This design was run with modified .lib files in place of the original ASAP7 PDK's. Gate delays, capacitances and power were changed (see the excerpt below), so these are not the results of the original ASAP7. The PDK's .lef, .gds and wire RC files are unchanged.

[src/rtl/sync_fifo_v2.sv]
// sync_fifo_v2: single-clock FIFO with programmable almost-full/almost-empty thresholds and sticky error flags
// Ports: clk, rstb (async active-low), sclr (sync clear of pointers/count/flags)
//        wr_en/data_in write side; rd_en/data_out/rd_valid read side
//        empty, full, afull (uw >= afull_lvl), aempty (uw <= aempty_lvl), uw used words
//        stat_clr clears ovf/udf/max_uw; ovf/udf sticky rejected-write/rejected-read flags
// LOOKAHEAD=1 presents the head word on data_out; LOOKAHEAD=0 registers it after an accepted read
// Define SYNC_FIFO_V2_WATERMARK_EN to build the peak-occupancy register behind max_uw
module sync_fifo_v2 #(
  parameter int DATA_WIDTH = 32,
  parameter int ADDR_WIDTH = 4,
  parameter int LOOKAHEAD = 1
) (
  input  logic                  clk,
  input  logic                  rstb,
  input  logic                  sclr,
  input  logic                  wr_en,
  input  logic [DATA_WIDTH-1:0] data_in,
  input  logic                  rd_en,
  output logic [DATA_WIDTH-1:0] data_out,
  output logic                  rd_valid,
  output logic                  empty,
  output logic                  full,
  input  logic [ADDR_WIDTH:0]   afull_lvl,
  input  logic [ADDR_WIDTH:0]   aempty_lvl,
  output logic                  afull,
  output logic                  aempty,
  output logic [ADDR_WIDTH:0]   uw,
  input  logic                  stat_clr,
  output logic                  ovf,
  output logic                  udf,
  output logic [ADDR_WIDTH:0]   max_uw
);
  localparam int DEPTH = 1 << ADDR_WIDTH;
  localparam logic [ADDR_WIDTH:0] DEPTH_W = (ADDR_WIDTH+1)'(DEPTH);
  logic [DATA_WIDTH-1:0] mem [DEPTH];
  logic [ADDR_WIDTH-1:0] wp_q, wp_d, wp_n, rp_q, rp_d, rp_n;
  logic [ADDR_WIDTH:0] uw_q, uw_d, uw_n;
  logic [DATA_WIDTH-1:0] dout_q, dout_d, dout_n, head_n;
  logic rv_q, rv_d, ovf_q, ovf_d, udf_q, udf_d, rd_acc, wr_acc;
  always_comb begin
    empty = uw_q == '0;
    full = uw_q == DEPTH_W;
    afull = uw_q >= afull_lvl;
    aempty = uw_q <= aempty_lvl;
    rd_acc = rd_en & ~empty;
    wr_acc = wr_en & (~full | rd_acc);
    uw_n = uw_q + (ADDR_WIDTH+1)'(wr_acc) - (ADDR_WIDTH+1)'(rd_acc);
    wp_n = wp_q + ADDR_WIDTH'(wr_acc);
    rp_n = rp_q + ADDR_WIDTH'(rd_acc);
    // the incoming word becomes the head when the FIFO is otherwise empty after this cycle's read
    head_n = (wr_acc && wp_q == rp_n) ? data_in : mem[rp_n];
    dout_n = (LOOKAHEAD != 0) ? head_n : (rd_acc ? mem[rp_q] : dout_q);
    uw_d = sclr ? '0 : uw_n;
    wp_d = sclr ? '0 : wp_n;
    rp_d = sclr ? '0 : rp_n;
    dout_d = sclr ? '0 : dout_n;
    rv_d = ~sclr & rd_acc;
    ovf_d = ~sclr & ((wr_en & ~wr_acc) | (ovf_q & ~stat_clr));
    udf_d = ~sclr & ((rd_en & ~rd_acc) | (udf_q & ~stat_clr));
    rd_valid = (LOOKAHEAD != 0) ? ~empty : rv_q;
    data_out = dout_q;
    uw = uw_q;
    ovf = ovf_q;
    udf = udf_q;
  end
  always_ff @(posedge clk or negedge rstb)
    if (!rstb) begin
      wp_q <= '0;
      rp_q <= '0;
      uw_q <= '0;
      dout_q <= '0;
      rv_q <= 1'b0;
      ovf_q <= 1'b0;
      udf_q <= 1'b0;
    end else begin
      wp_q <= wp_d;
      rp_q <= rp_d;
      uw_q <= uw_d;
      dout_q <= dout_d;
      rv_q <= rv_d;
      ovf_q <= ovf_d;
      udf_q <= udf_d;
    end
  always_ff @(posedge clk)
    if (wr_acc && !sclr) mem[wp_q] <= data_in;
`ifdef SYNC_FIFO_V2_WATERMARK_EN
  logic [ADDR_WIDTH:0] max_q, max_d;
  always_comb max_d = (sclr | stat_clr) ? '0 : (uw_n > max_q ? uw_n : max_q);
  always_ff @(posedge clk or negedge rstb)
    if (!rstb) max_q <= '0;
    else max_q <= max_d;
  assign max_uw = max_q;
`else
  assign max_uw = '0;
`endif
endmodule
[config.mk]
export PLATFORM = asap7
export DESIGN_NAME = sync_fifo_v2
export DESIGN_NICKNAME = d
export VERILOG_FILES = /design/src/rtl/sync_fifo_v2.sv
export SDC_FILE = /design/constraint.sdc
export NUM_CORES = 1
export LEC_CHECK = 0
export BC_NLDM_LIB_FILES = /design/modified/asap7sc7p5t_AO_RVT_FF_nldm_211120.lib /design/modified/asap7sc7p5t_INVBUF_RVT_FF_nldm_220122.lib /design/modified/asap7sc7p5t_OA_RVT_FF_nldm_211120.lib /design/modified/asap7sc7p5t_SIMPLE_RVT_FF_nldm_211120.lib /design/modified/asap7sc7p5t_SEQ_RVT_FF_nldm_220123.lib
export BUFFER_PORTS_ARGS = -buffer_cell BUFx2_ASAP7_75t_R
export CAP_MARGIN = 25
export CORE_MARGIN = 1
export CORE_UTILIZATION = 56
export CORNER = BC
export CTS_BUF_LIST = BUFx4_ASAP7_75t_R BUFx8_ASAP7_75t_R BUFx16f_ASAP7_75t_R
export DETAILED_ROUTE_END_ITERATION = 16
export PLACE_DENSITY = 0.78
export SLEW_MARGIN = 20
export SYNTH_ARGS = -nofsm -noshare
export SYNTH_HDL_FRONTEND = slang
export SYNTH_SLANG_ARGS = --single-unit
[constraint.sdc]
# times in ps, capacitances in fF
create_clock -name clk -period 420 [get_ports clk]
set_input_delay 21 -clock clk [delete_from_list [all_inputs] [get_ports clk]]
set_output_delay 21 -clock clk [all_outputs]
set_load 2 [all_outputs]
[asap7_excerpts/config.mk]
# Excerpt of asap7/config.mk
# A value set with ?= is a default, which the design's own settings replace.
export DONT_USE_CELLS          = *x1p*_ASAP7* *xp*_ASAP7*
export DONT_USE_CELLS          += SDF* ICG*
export IO_PLACER_H             ?= M4
export IO_PLACER_V             ?= M5
export MIN_ROUTING_LAYER       ?= M2
export MIN_CLK_ROUTING_LAYER   ?= M4
export MAX_ROUTING_LAYER       ?= M7
[asap7_excerpts/tech.lef]
# Excerpt of asap7/lef/asap7_tech_1x_201209.lef
LAYER M1
  TYPE ROUTING ;
  DIRECTION VERTICAL ;
  PITCH 0.036 ;
  WIDTH 0.018 ;
END M1
LAYER M2
  TYPE ROUTING ;
  DIRECTION HORIZONTAL ;
  WIDTH 0.018 ;
  PITCH 0.045 0.036 ;
END M2
LAYER M3
  TYPE ROUTING ;
  DIRECTION VERTICAL ;
  PITCH 0.036 ;
  WIDTH 0.018 ;
END M3
LAYER M4
  TYPE ROUTING ;
  DIRECTION HORIZONTAL ;
  PITCH 0.048 ;
  WIDTH 0.024 ;
END M4
LAYER M5
  TYPE ROUTING ;
  DIRECTION VERTICAL ;
  PITCH 0.048 ;
  WIDTH 0.024 ;
END M5
LAYER M6
  TYPE ROUTING ;
  DIRECTION HORIZONTAL ;
  PITCH 0.064 ;
  WIDTH 0.032 ;
END M6
LAYER M7
  TYPE ROUTING ;
  DIRECTION VERTICAL ;
  PITCH 0.064 ;
  WIDTH 0.032 ;
  TYPE ROUTING ;
  DIRECTION VERTICAL ;
END M7
# Excerpt of asap7/lef/asap7sc7p5t_28_R_1x_220121a.lef
SITE asap7sc7p5t
  CLASS CORE ;
  SIZE 0.054 BY 0.270 ;
END asap7sc7p5t
[asap7_excerpts/setRC.tcl]
# Excerpt of asap7/setRC.tcl
# kohm/um and fF/um, for estimates until the routed wires are extracted.
set_layer_rc -layer M2 -resistance 4.62311E-02 -capacitance 1.84542E-01
set_layer_rc -layer M3 -resistance 3.63251E-02 -capacitance 1.53955E-01
set_layer_rc -layer M4 -resistance 2.03083E-02 -capacitance 1.89434E-01
set_layer_rc -layer M5 -resistance 1.93005E-02 -capacitance 1.71593E-01
set_layer_rc -layer M6 -resistance 1.18619E-02 -capacitance 1.76146E-01
set_layer_rc -layer M7 -resistance 1.25311E-02 -capacitance 1.47030E-01
set_wire_rc -signal -resistance 3.23151E-02 -capacitance 1.73323E-01
set_wire_rc -clock -resistance 5.13971E-02 -capacitance 1.44549E-01
[asap7_excerpts/modified/cells.lib]
/* modified .lib: these are not the original PDK's values */
/* Excerpt of the modified library that the flow read. Cells: for some kinds of gate, the type with
   the most instances after synthesis. It also covers part of the worst setup path after synthesis.
   Delay tables are given for some arcs of that path, cut to the rows and columns near its slews and
   loads. Of an arc's conditions, only those that set its delay on the path are kept. The other
   tables are samples, cut to their first index points. Units and nominal conditions, the same in
   each file, are given once. Other cells, attributes and tables are omitted. */
/* /design/modified/asap7sc7p5t_AO_RVT_FF_nldm_211120.lib (modified) */
library (asap7sc7p5t_AO_RVT_FF_nldm_211120) {
  delay_model : table_lookup;
  capacitive_load_unit (1,ff);
  leakage_power_unit : "1pW";
  time_unit : "1ps";
  voltage_unit : "1V";
  nom_voltage : 0.77;
  lu_table_template (delay_template_7x7_x1) {
    variable_1 : input_net_transition;
    variable_2 : total_output_net_capacitance;
  }
  power_lut_template (power_template_7x7_x1) {
    variable_1 : input_transition_time;
    variable_2 : total_output_net_capacitance;
  }
  cell (AO21x1_ASAP7_75t_R) {
    area : 0.08748;
    leakage_power () {
      value : 49.2091;
    }
    pin (Y) {
      direction : output;
      function : "(A1 * A2) + (B)";
      timing () {
        related_pin : "B";
        timing_sense : positive_unate;
        timing_type : combinational;
        when : "(!A1 * A2)";
        cell_rise (delay_template_7x7_x1) {
          index_1 ("40, 80");
          index_2 ("0.72, 1.44, 2.88");
          values ( \
            "18.9782, 21.4186, 25.8941", \
            "22.9702, 25.511, 30.0443" \
          );
        }
      }
      internal_power () {
        related_pin : "B";
        when : "(!A1 * !A2)";
        rise_power (power_template_7x7_x1) {
          index_1 ("5, 10");
          index_2 ("0.72, 1.44");
          values ( \
            "0.161932, 0.16955", \
            "0.154157, 0.160425" \
          );
        }
      }
    }
    pin (A1) {
      direction : input;
      capacitance : 0.545607;
      rise_capacitance : 0.545607;
      fall_capacitance : 0.538205;
    }
    pin (A2) {
      direction : input;
      capacitance : 0.558072;
      rise_capacitance : 0.558072;
      fall_capacitance : 0.557921;
    }
    pin (B) {
      direction : input;
      capacitance : 0.558327;
      rise_capacitance : 0.5516;
      fall_capacitance : 0.558327;
    }
  }
}
/* /design/modified/asap7sc7p5t_INVBUF_RVT_FF_nldm_220122.lib (modified) */
library (asap7sc7p5t_INVBUF_RVT_FF_nldm_211120) {
  lu_table_template (delay_template_7x7_x1) {
    variable_1 : input_net_transition;
    variable_2 : total_output_net_capacitance;
  }
  cell (BUFx2_ASAP7_75t_R) {
    area : 0.0729;
    leakage_power () {
      value : 45.2289;
    }
    pin (Y) {
      direction : output;
      function : "A";
    }
    pin (A) {
      direction : input;
      capacitance : 0.461634;
      rise_capacitance : 0.461634;
      fall_capacitance : 0.461365;
    }
  }
  cell (BUFx3_ASAP7_75t_R) {
    area : 0.08748;
    pin (Y) {
      direction : output;
      function : "A";
      timing () {
        related_pin : "A";
        timing_sense : positive_unate;
        timing_type : combinational;
        cell_rise (delay_template_7x7_x1) {
          index_1 ("40, 80, 160");
          index_2 ("2.88, 5.76");
          values ( \
            "23.6639, 26.9478", \
            "28.9608, 32.3332", \
            "35.6191, 39.2632" \
          );
        }
      }
    }
    pin (A) {
      direction : input;
      capacitance : 0.55481;
      rise_capacitance : 0.554693;
      fall_capacitance : 0.55481;
    }
  }
  cell (INVx1_ASAP7_75t_R) {
    area : 0.04374;
    leakage_power () {
      value : 22.179;
    }
    pin (Y) {
      direction : output;
      function : "!A";
      timing () {
        related_pin : "A";
        timing_sense : negative_unate;
        timing_type : combinational;
        cell_fall (delay_template_7x7_x1) {
          index_1 ("10, 20");
          index_2 ("2.88, 5.76");
          values ( \
            "19.897, 31.4555", \
            "25.1281, 37.1861" \
          );
        }
      }
    }
    pin (A) {
      direction : input;
      capacitance : 0.45809;
      rise_capacitance : 0.458064;
      fall_capacitance : 0.45809;
    }
  }
}
/* /design/modified/asap7sc7p5t_OA_RVT_FF_nldm_211120.lib (modified) */
library (asap7sc7p5t_OA_RVT_FF_nldm_211120) {
  lu_table_template (delay_template_7x7_x1) {
    variable_1 : input_net_transition;
    variable_2 : total_output_net_capacitance;
  }
  cell (OA22x2_ASAP7_75t_R) {
    area : 0.1458;
    leakage_power () {
      value : 53.9973;
    }
    pin (Y) {
      direction : output;
      function : "(A1 * B1) + (A1 * B2) + (A2 * B1) + (A2 * B2)";
    }
    pin (A1) {
      direction : input;
      capacitance : 0.5253;
      rise_capacitance : 0.518725;
      fall_capacitance : 0.5253;
    }
    pin (A2) {
      direction : input;
      capacitance : 0.558648;
      rise_capacitance : 0.558388;
      fall_capacitance : 0.558648;
    }
    pin (B1) {
      direction : input;
      capacitance : 0.484355;
      rise_capacitance : 0.484355;
      fall_capacitance : 0.484058;
    }
    pin (B2) {
      direction : input;
      capacitance : 0.531657;
      rise_capacitance : 0.531657;
      fall_capacitance : 0.525994;
    }
  }
  cell (OAI21x1_ASAP7_75t_R) {
    area : 0.11664;
    pin (Y) {
      direction : output;
      function : "(!A1 * !A2) + (!B)";
      timing () {
        related_pin : "A2";
        timing_sense : negative_unate;
        timing_type : combinational;
        cell_rise (delay_template_7x7_x1) {
          index_1 ("20, 40");
          index_2 ("1.44, 2.88, 5.76");
          values ( \
            "15.9973, 21.011, 30.2341", \
            "19.9078, 25.7169, 35.9925" \
          );
        }
      }
    }
    pin (A1) {
      direction : input;
      capacitance : 1.06572;
      rise_capacitance : 1.06572;
      fall_capacitance : 1.05343;
    }
    pin (A2) {
      direction : input;
      capacitance : 0.927871;
      rise_capacitance : 0.926745;
      fall_capacitance : 0.927871;
    }
    pin (B) {
      direction : input;
      capacitance : 1.18585;
      rise_capacitance : 1.18531;
      fall_capacitance : 1.18585;
    }
  }
}
/* /design/modified/asap7sc7p5t_SIMPLE_RVT_FF_nldm_211120.lib (modified) */
library (asap7sc7p5t_SIMPLE_RVT_FF_nldm_250407) {
  lu_table_template (delay_template_7x7) {
    variable_1 : input_net_transition;
    variable_2 : total_output_net_capacitance;
  }
  power_lut_template (power_template_7x7) {
    variable_1 : input_transition_time;
    variable_2 : total_output_net_capacitance;
  }
  cell (AND2x2_ASAP7_75t_R) {
    area : 0.08748;
    pin (Y) {
      direction : output;
      function : "(A * B)";
      timing () {
        related_pin : "B";
        timing_sense : positive_unate;
        timing_type : combinational;
        cell_rise (delay_template_7x7) {
          index_1 ("5, 10, 20");
          index_2 ("1.44, 2.88");
          values ( \
            "24.5939, 28.8382", \
            "27.0525, 31.2784", \
            "31.5591, 35.7827" \
          );
        }
      }
    }
    pin (A) {
      direction : input;
      capacitance : 0.542906;
      rise_capacitance : 0.542906;
      fall_capacitance : 0.532067;
    }
    pin (B) {
      direction : input;
      capacitance : 0.553931;
      rise_capacitance : 0.553093;
      fall_capacitance : 0.553931;
    }
  }
  cell (AND5x1_ASAP7_75t_R) {
    area : 0.11664;
    cell_leakage_power : 31.862;
    leakage_power () {
      value : 31.862;
    }
    pin (Y) {
      direction : output;
      function : "(A * B * C * D * E)";
    }
    pin (A) {
      direction : input;
      capacitance : 0.54315;
      rise_capacitance : 0.541357;
      fall_capacitance : 0.54315;
    }
    pin (B) {
      direction : input;
      capacitance : 0.500197;
      rise_capacitance : 0.500197;
      fall_capacitance : 0.490472;
    }
    pin (C) {
      direction : input;
      capacitance : 0.498841;
      rise_capacitance : 0.498841;
      fall_capacitance : 0.488248;
    }
    pin (D) {
      direction : input;
      capacitance : 0.498532;
      rise_capacitance : 0.498532;
      fall_capacitance : 0.487358;
    }
    pin (E) {
      direction : input;
      capacitance : 0.537989;
      rise_capacitance : 0.537989;
      fall_capacitance : 0.525981;
    }
  }
  cell (FAx1_ASAP7_75t_R) {
    area : 0.20412;
    pin (CON) {
      direction : output;
      function : "(!A * !B) + (!A * !CI) + (!B * !CI)";
      timing () {
        related_pin : "B";
        timing_sense : negative_unate;
        timing_type : combinational;
        when : "(!A * CI)";
        cell_rise (delay_template_7x7) {
          index_1 ("10, 20, 40");
          index_2 ("1.44, 2.88");
          values ( \
            "33.14, 45.4988", \
            "37.977, 50.4248", \
            "47.7158, 60.6656" \
          );
        }
      }
    }
    pin (SN) {
      direction : output;
      function : "(A * B * !CI) + (A * !B * CI) + (!A * B * CI) + (!A * !B * !CI)";
    }
    pin (A) {
      direction : input;
      capacitance : 1.85938;
      rise_capacitance : 1.85938;
      fall_capacitance : 1.85767;
    }
    pin (B) {
      direction : input;
      capacitance : 2.0402;
      rise_capacitance : 2.03723;
      fall_capacitance : 2.0402;
    }
    pin (CI) {
      direction : input;
      capacitance : 1.50267;
      rise_capacitance : 1.50063;
      fall_capacitance : 1.50267;
    }
  }
  cell (MAJx2_ASAP7_75t_R) {
    area : 0.13122;
    cell_leakage_power : 51.6294;
    leakage_power () {
      value : 51.6294;
    }
    pin (Y) {
      direction : output;
      function : "(A * B) + (A * C) + (B * C)";
    }
    pin (A) {
      direction : input;
      capacitance : 0.600681;
      rise_capacitance : 0.600681;
      fall_capacitance : 0.600403;
    }
    pin (B) {
      direction : input;
      capacitance : 1.13814;
      rise_capacitance : 1.12808;
      fall_capacitance : 1.13814;
    }
    pin (C) {
      direction : input;
      capacitance : 0.980125;
      rise_capacitance : 0.977804;
      fall_capacitance : 0.980125;
    }
  }
  cell (NAND2x1_ASAP7_75t_R) {
    area : 0.08748;
    cell_leakage_power : 44.5439;
    leakage_power () {
      value : 44.5439;
    }
    pin (Y) {
      direction : output;
      function : "(!A) + (!B)";
      timing () {
        related_pin : "A";
        timing_sense : negative_unate;
        timing_type : combinational;
        cell_rise (delay_template_7x7) {
          index_1 ("5, 10, 20");
          index_2 ("0.72, 1.44");
          values ( \
            "15.5099, 19.5144", \
            "18.788, 22.8164", \
            "24.5886, 29.3818" \
          );
        }
      }
    }
    pin (A) {
      direction : input;
      capacitance : 0.895553;
      rise_capacitance : 0.895553;
      fall_capacitance : 0.867607;
    }
    pin (B) {
      direction : input;
      capacitance : 0.896856;
      rise_capacitance : 0.89552;
      fall_capacitance : 0.896856;
    }
  }
  cell (NOR2x1_ASAP7_75t_R) {
    area : 0.08748;
    cell_leakage_power : 27.9825;
    leakage_power () {
      value : 27.9825;
    }
    pin (Y) {
      direction : output;
      function : "(!A * !B)";
      timing () {
        related_pin : "B";
        timing_sense : negative_unate;
        timing_type : combinational;
        cell_fall (delay_template_7x7) {
          index_1 ("5, 10, 20");
          index_2 ("1.44, 2.88");
          values ( \
            "8.19502, 11.9459", \
            "9.79811, 13.5855", \
            "12.3406, 16.8591" \
          );
        }
      }
      internal_power () {
        related_pin : "B";
        rise_power (power_template_7x7) {
          index_1 ("5, 10");
          index_2 ("0.72, 1.44, 2.88");
          values ( \
            "0.658538, 0.673757, 0.685997", \
            "0.641617, 0.654238, 0.670871" \
          );
        }
      }
    }
    pin (A) {
      direction : input;
      capacitance : 0.795291;
      rise_capacitance : 0.768508;
      fall_capacitance : 0.795291;
    }
    pin (B) {
      direction : input;
      capacitance : 0.806059;
      rise_capacitance : 0.806059;
      fall_capacitance : 0.804628;
    }
  }
  cell (OR3x1_ASAP7_75t_R) {
    area : 0.08748;
    cell_leakage_power : 34.9472;
    leakage_power () {
      value : 34.9472;
    }
    pin (Y) {
      direction : output;
      function : "(A) + (B) + (C)";
    }
    pin (A) {
      direction : input;
      capacitance : 0.601399;
      rise_capacitance : 0.601399;
      fall_capacitance : 0.60027;
    }
    pin (B) {
      direction : input;
      capacitance : 0.564132;
      rise_capacitance : 0.553343;
      fall_capacitance : 0.564132;
    }
    pin (C) {
      direction : input;
      capacitance : 0.594567;
      rise_capacitance : 0.58251;
      fall_capacitance : 0.594567;
    }
  }
  cell (OR5x1_ASAP7_75t_R) {
    area : 0.11664;
    pin (Y) {
      direction : output;
      function : "(A) + (B) + (C) + (D) + (E)";
      timing () {
        related_pin : "D";
        timing_sense : positive_unate;
        timing_type : combinational;
        cell_fall (delay_template_7x7) {
          index_1 ("20, 40");
          index_2 ("1.44, 2.88, 5.76");
          values ( \
            "47.0766, 53.657, 64.5436", \
            "50.6848, 57.3015, 68.1981" \
          );
        }
      }
    }
    pin (A) {
      direction : input;
      capacitance : 0.521953;
      rise_capacitance : 0.521953;
      fall_capacitance : 0.520201;
    }
    pin (B) {
      direction : input;
      capacitance : 0.48068;
      rise_capacitance : 0.470197;
      fall_capacitance : 0.48068;
    }
    pin (C) {
      direction : input;
      capacitance : 0.478836;
      rise_capacitance : 0.467845;
      fall_capacitance : 0.478836;
    }
    pin (D) {
      direction : input;
      capacitance : 0.47921;
      rise_capacitance : 0.467365;
      fall_capacitance : 0.47921;
    }
    pin (E) {
      direction : input;
      capacitance : 0.516717;
      rise_capacitance : 0.504118;
      fall_capacitance : 0.516717;
    }
  }
  cell (TIEHIx1_ASAP7_75t_R) {
    area : 0.04374;
    cell_leakage_power : 0.44972;
    leakage_power () {
      value : 0.44972;
    }
    pin (H) {
      direction : output;
      function : "1";
    }
  }
  cell (XNOR2x2_ASAP7_75t_R) {
    area : 0.16038;
    cell_leakage_power : 121.948;
    leakage_power () {
      value : 121.948;
    }
    pin (Y) {
      direction : output;
      function : "(A * B) + (!A * !B)";
      timing () {
        related_pin : "A";
        timing_sense : negative_unate;
        timing_type : combinational;
        when : "!B";
        cell_fall (delay_template_7x7) {
          index_1 ("40, 80");
          index_2 ("1.44, 2.88");
          values ( \
            "56.3395, 60.9323", \
            "64.3063, 68.8894" \
          );
        }
      }
    }
    pin (A) {
      direction : input;
      capacitance : 0.941549;
      rise_capacitance : 0.935972;
      fall_capacitance : 0.941549;
    }
    pin (B) {
      direction : input;
      capacitance : 0.882476;
      rise_capacitance : 0.882476;
      fall_capacitance : 0.798849;
    }
  }
}
/* /design/modified/asap7sc7p5t_SEQ_RVT_FF_nldm_220123.lib (modified) */
library (asap7sc7p5t_SEQ_RVT_FF_nldm_220123) {
  lu_table_template (delay_template_7x7) {
    variable_1 : input_net_transition;
    variable_2 : total_output_net_capacitance;
  }
  power_lut_template (passive_power_template_7x1) {
    variable_1 : input_transition_time;
  }
  cell (DFFASRHQNx1_ASAP7_75t_R) {
    area : 0.37908;
    pin (QN) {
      direction : output;
      function : "IQN";
      timing () {
        related_pin : "CLK";
        timing_sense : non_unate;
        timing_type : rising_edge;
        cell_rise (delay_template_7x7) {
          index_1 ("5, 10, 20");
          index_2 ("0.72, 1.44, 2.88, 5.76");
          values ( \
            "60.9574, 66.7851, 76.4039, 92.3726", \
            "63.4574, 69.3016, 78.9251, 94.8905", \
            "67.9252, 73.7702, 83.3928, 99.3632" \
          );
        }
      }
    }
    pin (CLK) {
      direction : input;
      capacitance : 0.382396;
      rise_capacitance : 0.382396;
      fall_capacitance : 0.382248;
    }
    pin (D) {
      direction : input;
      capacitance : 0.473806;
      rise_capacitance : 0.473806;
      fall_capacitance : 0.471588;
    }
    pin (RESETN) {
      direction : input;
      capacitance : 0.610211;
      rise_capacitance : 0.610211;
      fall_capacitance : 0.60823;
    }
    pin (SETN) {
      direction : input;
      capacitance : 0.88499;
      rise_capacitance : 0.883204;
      fall_capacitance : 0.88499;
    }
    ff (IQN,IQNN) {
      clear : "!SETN";
      clocked_on : "CLK";
      next_state : "!D";
      preset : "!RESETN";
    }
  }
  cell (DFFHQNx1_ASAP7_75t_R) {
    area : 0.2916;
    leakage_power () {
      value : 75.349;
    }
    pin (QN) {
      direction : output;
      function : "IQN";
    }
    pin (CLK) {
      direction : input;
      capacitance : 0.396728;
      rise_capacitance : 0.393261;
      fall_capacitance : 0.396728;
      internal_power () {
        when : "(!D * !QN)";
        fall_power (passive_power_template_7x1) {
          index_1 ("5, 10, 20");
          values ( \
            "0.912422, 0.905057, 0.898503" \
          );
        }
      }
    }
    pin (D) {
      direction : input;
      capacitance : 0.472226;
      rise_capacitance : 0.472226;
      fall_capacitance : 0.470635;
    }
    ff (IQN,IQNN) {
      clocked_on : "CLK";
      next_state : "!D";
    }
  }
}
(results with the modified .lib)
=== Word level (Yosys, flattened, before mapping) ===
Memories as Yosys holds them, arrays and structs flattened.
Index checks and enable logic that the tools add are counted.

* Logic and storage cells: 43
* Bits in writable memories: 512
* Bits in registers: 47
* Memories kept: 1
* Input bits: 48

* Reductions and logical operators: 4
* $add $sub $neg: 4
* Magnitude comparators: 2
* Muxes and demuxes: 7
* Bitwise gates (word level): 17
* Equal/unequal tests: 2

{| class="wikitable"
|+ Memories
! name !! words !! bits a word !! read ports !! clocked after Yosys merged registers in !! write ports !! RTL line !! text
|-
| mem || 16 || 32 || 1 || 0 || 1 || 35 || <nowiki>logic [DATA_WIDTH-1:0] mem [DEPTH];</nowiki>
|}

{| class="wikitable"
|+ Operators with widths
! operator !! count
|-
| 2-to-1 mux 32 bit || 2
|-
| adder 4 x 1 -> 4 bit || 2
|-
| AND 1 bit || 8
|-
| 2-to-1 mux 4 bit || 2
|-
| NOT 1 bit || 6
|-
| adder 5 x 1 -> 5 bit || 1
|-
| equality test 5 bit, second input constant || 1
|-
| >= comparator 5 bit || 1
|-
| less-or-equal comparator 5 bit || 1
|-
| logical NOT 5 bit || 1
|-
| 2-to-1 mux 5 bit || 1
|-
| subtractor 5 x 1 -> 5 bit || 1
|-
| equality test 4 bit || 1
|-
| OR 1 bit || 3
|-
| logical AND 1 bit || 2
|-
| 2-to-1 mux 1 bit || 2
|-
| logical NOT 1 bit || 1
|}

=== Depth between registers and ports, before layout ===
* Depth after elaboration: 9
* Gate-level depth with buffers: 12

=== Worst setup path after synthesis ===
No wires, ideal clock.

* Path kind: reg-to-reg
* Start: register uw_q[1], in the netlist uw[1]
* End: register uw_q[2], in the netlist uw[2]
* Clock period less this slack: 457.0 ps
* Setup time: 24.7 ps
* Buffers on the path: 1
* Slack: -37.0 ps
* Arrival time: 432.3 ps
* Stages on the path, launching flop included: 12
* Cell sequence: DFFASRHQNx1 -> BUFx3 -> INVx1 -> OR5x1 -> OAI21x1 -> AO21x1 -> AND2x2 -> NOR2x1 -> FAx1 -> XNOR2x2 -> XNOR2x2 -> AND2x2

* Cells in the longest elaborated chain, start to end: 8

{| class="wikitable"
|+ Ends and longest elaborated chain
! item !! RTL line !! text
|-
| from (decl) || 37 || <nowiki>logic [ADDR_WIDTH:0] uw_q, uw_d, uw_n;</nowiki>
|-
| from (signal assigned) || 78 || <nowiki>uw_q <= uw_d;</nowiki>
|-
| logical NOT 5 bit || 41 || <nowiki>empty = uw_q == '0;</nowiki>
|-
| NOT 1 bit || 45 || <nowiki>rd_acc = rd_en & ~empty;</nowiki>
|-
| AND 1 bit || 45 ||
|-
| OR 1 bit || 46 || <nowiki>wr_acc = wr_en & (~full | rd_acc);</nowiki>
|-
| AND 1 bit || 46 ||
|-
| adder 5 x 1 -> 5 bit || 47 || <nowiki>uw_n = uw_q + (ADDR_WIDTH+1)'(wr_acc) - (ADDR_WIDTH+1)'(rd_acc);</nowiki>
|-
| subtractor 5 x 1 -> 5 bit * || 47 ||
|-
| 2-to-1 mux 5 bit * || 53 || <nowiki>uw_d = sclr ? '0 : uw_n;</nowiki>
|-
| net uw_d[2] || 37 ||
|}

Mark *: on every way through the listed nets, which the timed path passes. The rest lies on a longest branch.

=== Final worst setup path ===
* Start: register uw_q[4], in the netlist uw[4]
* End: register dout_q[0], in the netlist data_out[0]

* Cells in the longest elaborated chain, start to end: 8

{| class="wikitable"
|+ Ends and longest elaborated chain
! item !! RTL line !! text
|-
| parallel branches: the longest is 6 deep, another holds memory (16 x 32 bit) || - ||
|-
| 2-to-1 mux 32 bit * || 51 || <nowiki>head_n = (wr_acc && wp_q == rp_n) ? data_in : mem[rp_n];</nowiki>
|-
| 2-to-1 mux 32 bit * || 56 || <nowiki>dout_d = sclr ? '0 : dout_n;</nowiki>
|-
| net dout_d[0] || 38 || <nowiki>logic [DATA_WIDTH-1:0] dout_q, dout_d, dout_n, head_n;</nowiki>
|-
| to (signal assigned) || 79 || <nowiki>dout_q <= dout_d;</nowiki>
|-
| to (decl) || 38 ||
|}

Mark *: on every way through the listed nets, which the timed path passes.

=== Use of the excerpt's cells after synthesis ===
{| class="wikitable"
|+ Instances and area
! cell type !! count !! area (µm²)
|-
| AO21x1 || 597 || 52.226
|-
| DFFHQNx1 || 512 || 149.299
|-
| NOR2x1 || 463 || 40.503
|-
| BUFx2 || 349 || 25.442
|-
| OR3x1 || 286 || 25.019
|-
| OA22x2 || 126 || 18.371
|-
| INVx1 || 79 || 3.455
|-
| NAND2x1 || 71 || 6.211
|-
| AND5x1 || 57 || 6.648
|-
| DFFASRHQNx1 || 47 || 17.817
|-
| XNOR2x2 || 12 || 1.925
|-
| AND2x2 || 9 || 0.787
|-
| MAJx2 || 8 || 1.050
|-
| OAI21x1 || 5 || 0.583
|-
| BUFx3 || 4 || 0.350
|-
| OR5x1 || 2 || 0.233
|-
| FAx1 || 1 || 0.204
|-
| TIEHIx1 || 1 || 0.044
|-
| types not in the excerpt (18) || 495 || 52.998
|-
| total || 3124 || 403.166
|}

=== Slew, load and delay along the worst setup path after synthesis ===
No wires, ideal clock.

* Path kind: reg-to-reg
* Launch clock arrival: 0.0 ps

{| class="wikitable"
|+ Arcs
! cell type !! pins !! edges !! input slew (ps) !! load (fF) !! cell delay (ps) !! arrival at the output (ps)
|-
| DFFASRHQNx1 || CLK -> QN || rise -> rise || 0.0 || 2.41 || 70.8 || 70.8
|-
| BUFx3 || A -> Y || rise -> rise || 40.5 || 4.75 || 25.9 || 96.6
|-
| INVx1 || A -> Y || rise -> fall || 15.2 || 3.63 || 25.7 || 122.3
|-
| OR5x1 || D -> Y || fall -> fall || 36.1 || 2.56 || 55.1 || 177.4
|-
| OAI21x1 || A2 -> Y || fall -> rise || 27.3 || 4.30 || 27.5 || 204.9
|-
| AO21x1 || B -> Y || rise -> rise || 40.8 || 0.55 || 18.5 || 223.4
|-
| AND2x2 || B -> Y || rise -> rise || 8.6 || 1.69 || 27.1 || 250.5
|-
| NOR2x1 || B -> Y || rise -> fall || 15.9 || 2.04 || 13.1 || 263.6
|-
| FAx1 || B -> CON || fall -> rise || 24.1 || 2.02 || 45.1 || 308.7
|-
| XNOR2x2 || A -> Y || rise -> fall || 69.0 || 0.80 || 60.1 || 368.8
|-
| XNOR2x2 || B -> Y || fall -> rise || 14.8 || 0.55 || 38.7 || 407.4
|-
| AND2x2 || B -> Y || rise -> rise || 11.5 || 0.47 || 24.9 || 432.3
|}

* Arrival time: 432.3 ps
* Data required time: 395.3 ps
* Slack: -37.0 ps

(results with the modified .lib)
==> impl_metrics.tcl <==
set metrics [dict create \
    status "complete, but fails checks" \
    violations "setup timing" \
    antenna_left 0 \
    fin_nets 3299 \
    cts_buffer_depth 3 \
    worstReg2RegStart "uw[4]$_DFF_PN0_" \
    cp_max_fo 6 \
    path_buf_inv 2 \
    rsz0062_at_grt "yes" \
    cts_made_buffers 31 \
    fillCellCount 3550 \
    fmax_mhz 2360 \
    rr_worst_depth 9 \
    r2r_slack_ps -4 \
    coreArea_sq_um 716 \
    via_per_inst 8.60 \
    hold_slack_ps 3.93 \
    areaGrowthSynthToFinish_pct 8.18 \
    drtPass1Iterations 5 \
    cp.required_ps 475 \
    grt_max_degree 91 \
    drive_gt1_share_pct 27.1 \
    hp-class "in -> reg" \
    hpwl_microns 5900 \
    num_io_pins 97 \
    cts_root_buf "BUFx8" \
    critPathKind "reg -> reg" \
    final_cell_mix "597 x AO21x1, 512 x DFFHQNx1, 449 x NOR2x1, 285 x OR3x1, 238 x BUFx2" \
    slowest_delay_ps 73 \
    yosysWarnings 1 \
    vdd_ir_drop_max_mv 7.85 \
    design_area_sq_um 436 \
    io_buffers 91 \
    grt_first_pass_wirelength_microns 14900 \
    syn-cell-area_sq_um 403 \
    relSlewSlack_pct 38.7 \
    min_from "data_in[29]" \
    worstSetupEndpointType "flop" \
    antenna_cells 0 \
    maxSlewViolCount 0 \
    fp-row-count 99 \
    synth_cell_type_count 36 \
    drt_iter0_drc 685 \
    cts.clk_slew.worst_paths_ps 16 \
    min_period_ps 424 \
    worstPathCellList "AND5x2, OR5x1, XOR2x2, XNOR2x2, NAND3x2, BUFx3, BUFx6f, OA21x2, OA31x2" \
    p_leak_nw 148 \
    seq_area_frac_synth_pct 41.5 \
    place_worst_setup_slack_ps -2.56 \
    cp-start-kind "flop" \
    dieHeight_microns 28.8 \
    fp.dieW_microns 28.8 \
    p_per_area_nw_per_um2 19100 \
    r2r-end "data_out[0]$_DFF_PN0_" \
    worstMarginPinSlew_ps 196 \
    final_common_cell "AO21x1" \
    maxCapViolCount 0 \
    cts_sinks 559 \
    totalWireLength_microns 9860 \
    hold_viol 0 \
    avgSynthCellArea_sq_um 0.129 \
    synth_cells 3124 \
    cp.arrival_ps 480 \
    post-route-period-util_pct 101 \
    grt_pass1_vias 27100 \
    placed_area_sq_um 411 \
    dp_cells 3302 \
    cts_tree "built" \
    track_usage_pct 13.8 \
    wl_per_cell_microns 2.80 \
    fin_skew_ps 10.5 \
    place_congestion 0.574 \
    crit_slowest_cell "DFFASRHQNx1" \
    crit_family "simple AND/OR/NAND/NOR gates" \
    die_area_sq_um 831 \
    setup_viol 6 \
    htreeDepth 1 \
    remaining_drc_errors 0 \
    fin_cells 3522 \
    min_path_cells 5 \
    clk_latency_ps 85 \
    layout_setup_ws_ps -4.48 \
    grt.overflow.total 0 \
    initial_core_util_pct 56.3 \
    ys_seq_elements 559 \
    hold_end "mem[1][29]$_DFFE_PP_" \
    vias 30300 \
]
what timing repair did:
| item | CTS | global route |
|---|---|---|
| setup buffers | 3 | 13 |
| hold buffers | 147 | 0 |
| gates resized for setup | 1 | 9 |
| pin swaps | 3 | 16 |
| setup endpoints to repair | 5 | 27 |
| endpoints found under the hold margin | 597 | 0 |
where the power goes:
| group | switching (mW) | internal, mW |
|---|---|---|
| Sequential | 0.253 | 3.21 |
| Combinational | 1.46 | 2.18 |
| Clock | 0.607 | 0.625 |
| Total | 2.32 | 6.01 |
area by class of cell:
cell class | instances | area [sq um] | area share, %
Multi-Input combinational cell | 2130 | 208 | 47.7
Sequential cell | 559 | 167 | 38.3
Timing Repair Buffer | 397 | 35.1 | 8.06
Clock buffer | 38 | 11.0 | 2.53
Tap cell | 248 | 7.23 | 1.66
Inverter | 79 | 3.54 | 0.812
Tie cell | 52 | 2.27 | 0.522
Clock inverter | 19 | 1.94 | 0.445
through the flow:
step	power [mW]	utilization, %	TNS [ps]
3_5_place_dp	7.05	57.4	-2.56
5_1_grt	8.52	60.9	-158
4_1_cts	8.26	60.7	-5.01
6_report	8.33	60.9	-16.1
3_3_place_gp	7.01	57.4	0
2_1_floorplan	6.60	-	-563
cells by family after synthesis:
family | Yosys count | share of synthesized area [%]
simple gates | 1219 | 27.5
compound gates | 887 | 22.8
flops | 559 | 41.5
buf+inv | 433 | 7.29
xor+xnor | 15 | 0.597
fa+ha+maj | 9 | 0.311
other cells | 2 | 0.0217
cell usage after synthesis:
| library cell | n | share of area, % |
|---|---|---|
| AND2x2 | 9 | 0.20 |
| AND3x1 | 34 | 0.74 |
| AND4x1 | 39 | 0.99 |
| AND5x1 | 57 | 1.6 |
| AO21x1 | 597 | 13 |
| AO22x1 | 1 | 0.033 |
| AOI211x1 | 3 | 0.13 |
| AOI21x1 | 2 | 0.058 |
| AOI221x1 | 27 | 1.4 |
| BUFx2 | 349 | 6.3 |
| BUFx3 | 4 | 0.087 |
| BUFx6f | 1 | 0.036 |
| DFFASRHQNx1 | 47 | 4.4 |
| DFFHQNx1 | 512 | 37 |
| FAx1 | 1 | 0.051 |
| INVx1 | 79 | 0.86 |
| MAJx2 | 8 | 0.26 |
| NAND2x1 | 71 | 1.5 |
| NAND3x2 | 1 | 0.072 |
| NOR2x1 | 463 | 10 |
| NOR3x1 | 1 | 0.040 |
| OA211x2 | 36 | 1.0 |
| OA21x2 | 77 | 1.9 |
| OA222x2 | 3 | 0.13 |
| OA22x2 | 126 | 4.6 |
| OA31x2 | 4 | 0.22 |
| OAI21x1 | 5 | 0.14 |
| OAI22x1 | 6 | 0.22 |
| OR2x2 | 133 | 2.9 |
| OR3x1 | 286 | 6.2 |
| OR4x1 | 123 | 3.1 |
| OR5x1 | 2 | 0.058 |
| TIEHIx1 | 1 | 0.011 |
| TIELOx1 | 1 | 0.011 |
| XNOR2x2 | 12 | 0.48 |
| XOR2x2 | 3 | 0.12 |
per-layer routing:
layer | up-vias | GRT usage, % | routed length, microns
M1 | 11100 | - | -
M2 | 16500 | 33.4 | 3420
M3 | 2483 | 28.8 | 4870
M4 | 194 | 2.37 | 1340
M5 | 4 | 2.28 | 230
M6 | 2 | 0 | 3
M7 | - | 0.0674 | 2
worst max path at each step:
stage,startpoint,end,slack (ps),cells past startpoint
after global placement,uw[2]$_DFF_PN0_,uw[2]$_DFF_PN0_,5,11
after detailed placement,uw[2]$_DFF_PN0_,uw[2]$_DFF_PN0_,-3,11
after global routing,uw[4]$_DFF_PN0_,data_out[23]$_DFF_PN0_,-13,8
after CTS,uw[2]$_DFF_PN0_,data_out[30]$_DFF_PN0_,-2,8
final,uw[4]$_DFF_PN0_,data_out[0]$_DFF_PN0_,-4,9
after floorplan,uw[0]$_DFF_PN0_,data_out[0]$_DFF_PN0_,-26,9
worst reg2reg max path: stages, from the launching register on:
cell         delay, ps
DFFASRHQNx1         73
AND5x2              54
OR5x1               47
XOR2x2              51
XNOR2x2             55
NAND3x2             31
BUFx3               22
BUFx6f              15
OA21x2              21
OA31x2              26
state kept, by name (all words and copies together), names as in the netlist:
signal    cells
uw            5
udf           1
mem         512
ovf           1
rp_q          4
wp_q          4
data_out     32
Power figures use the tool's default switching activity.
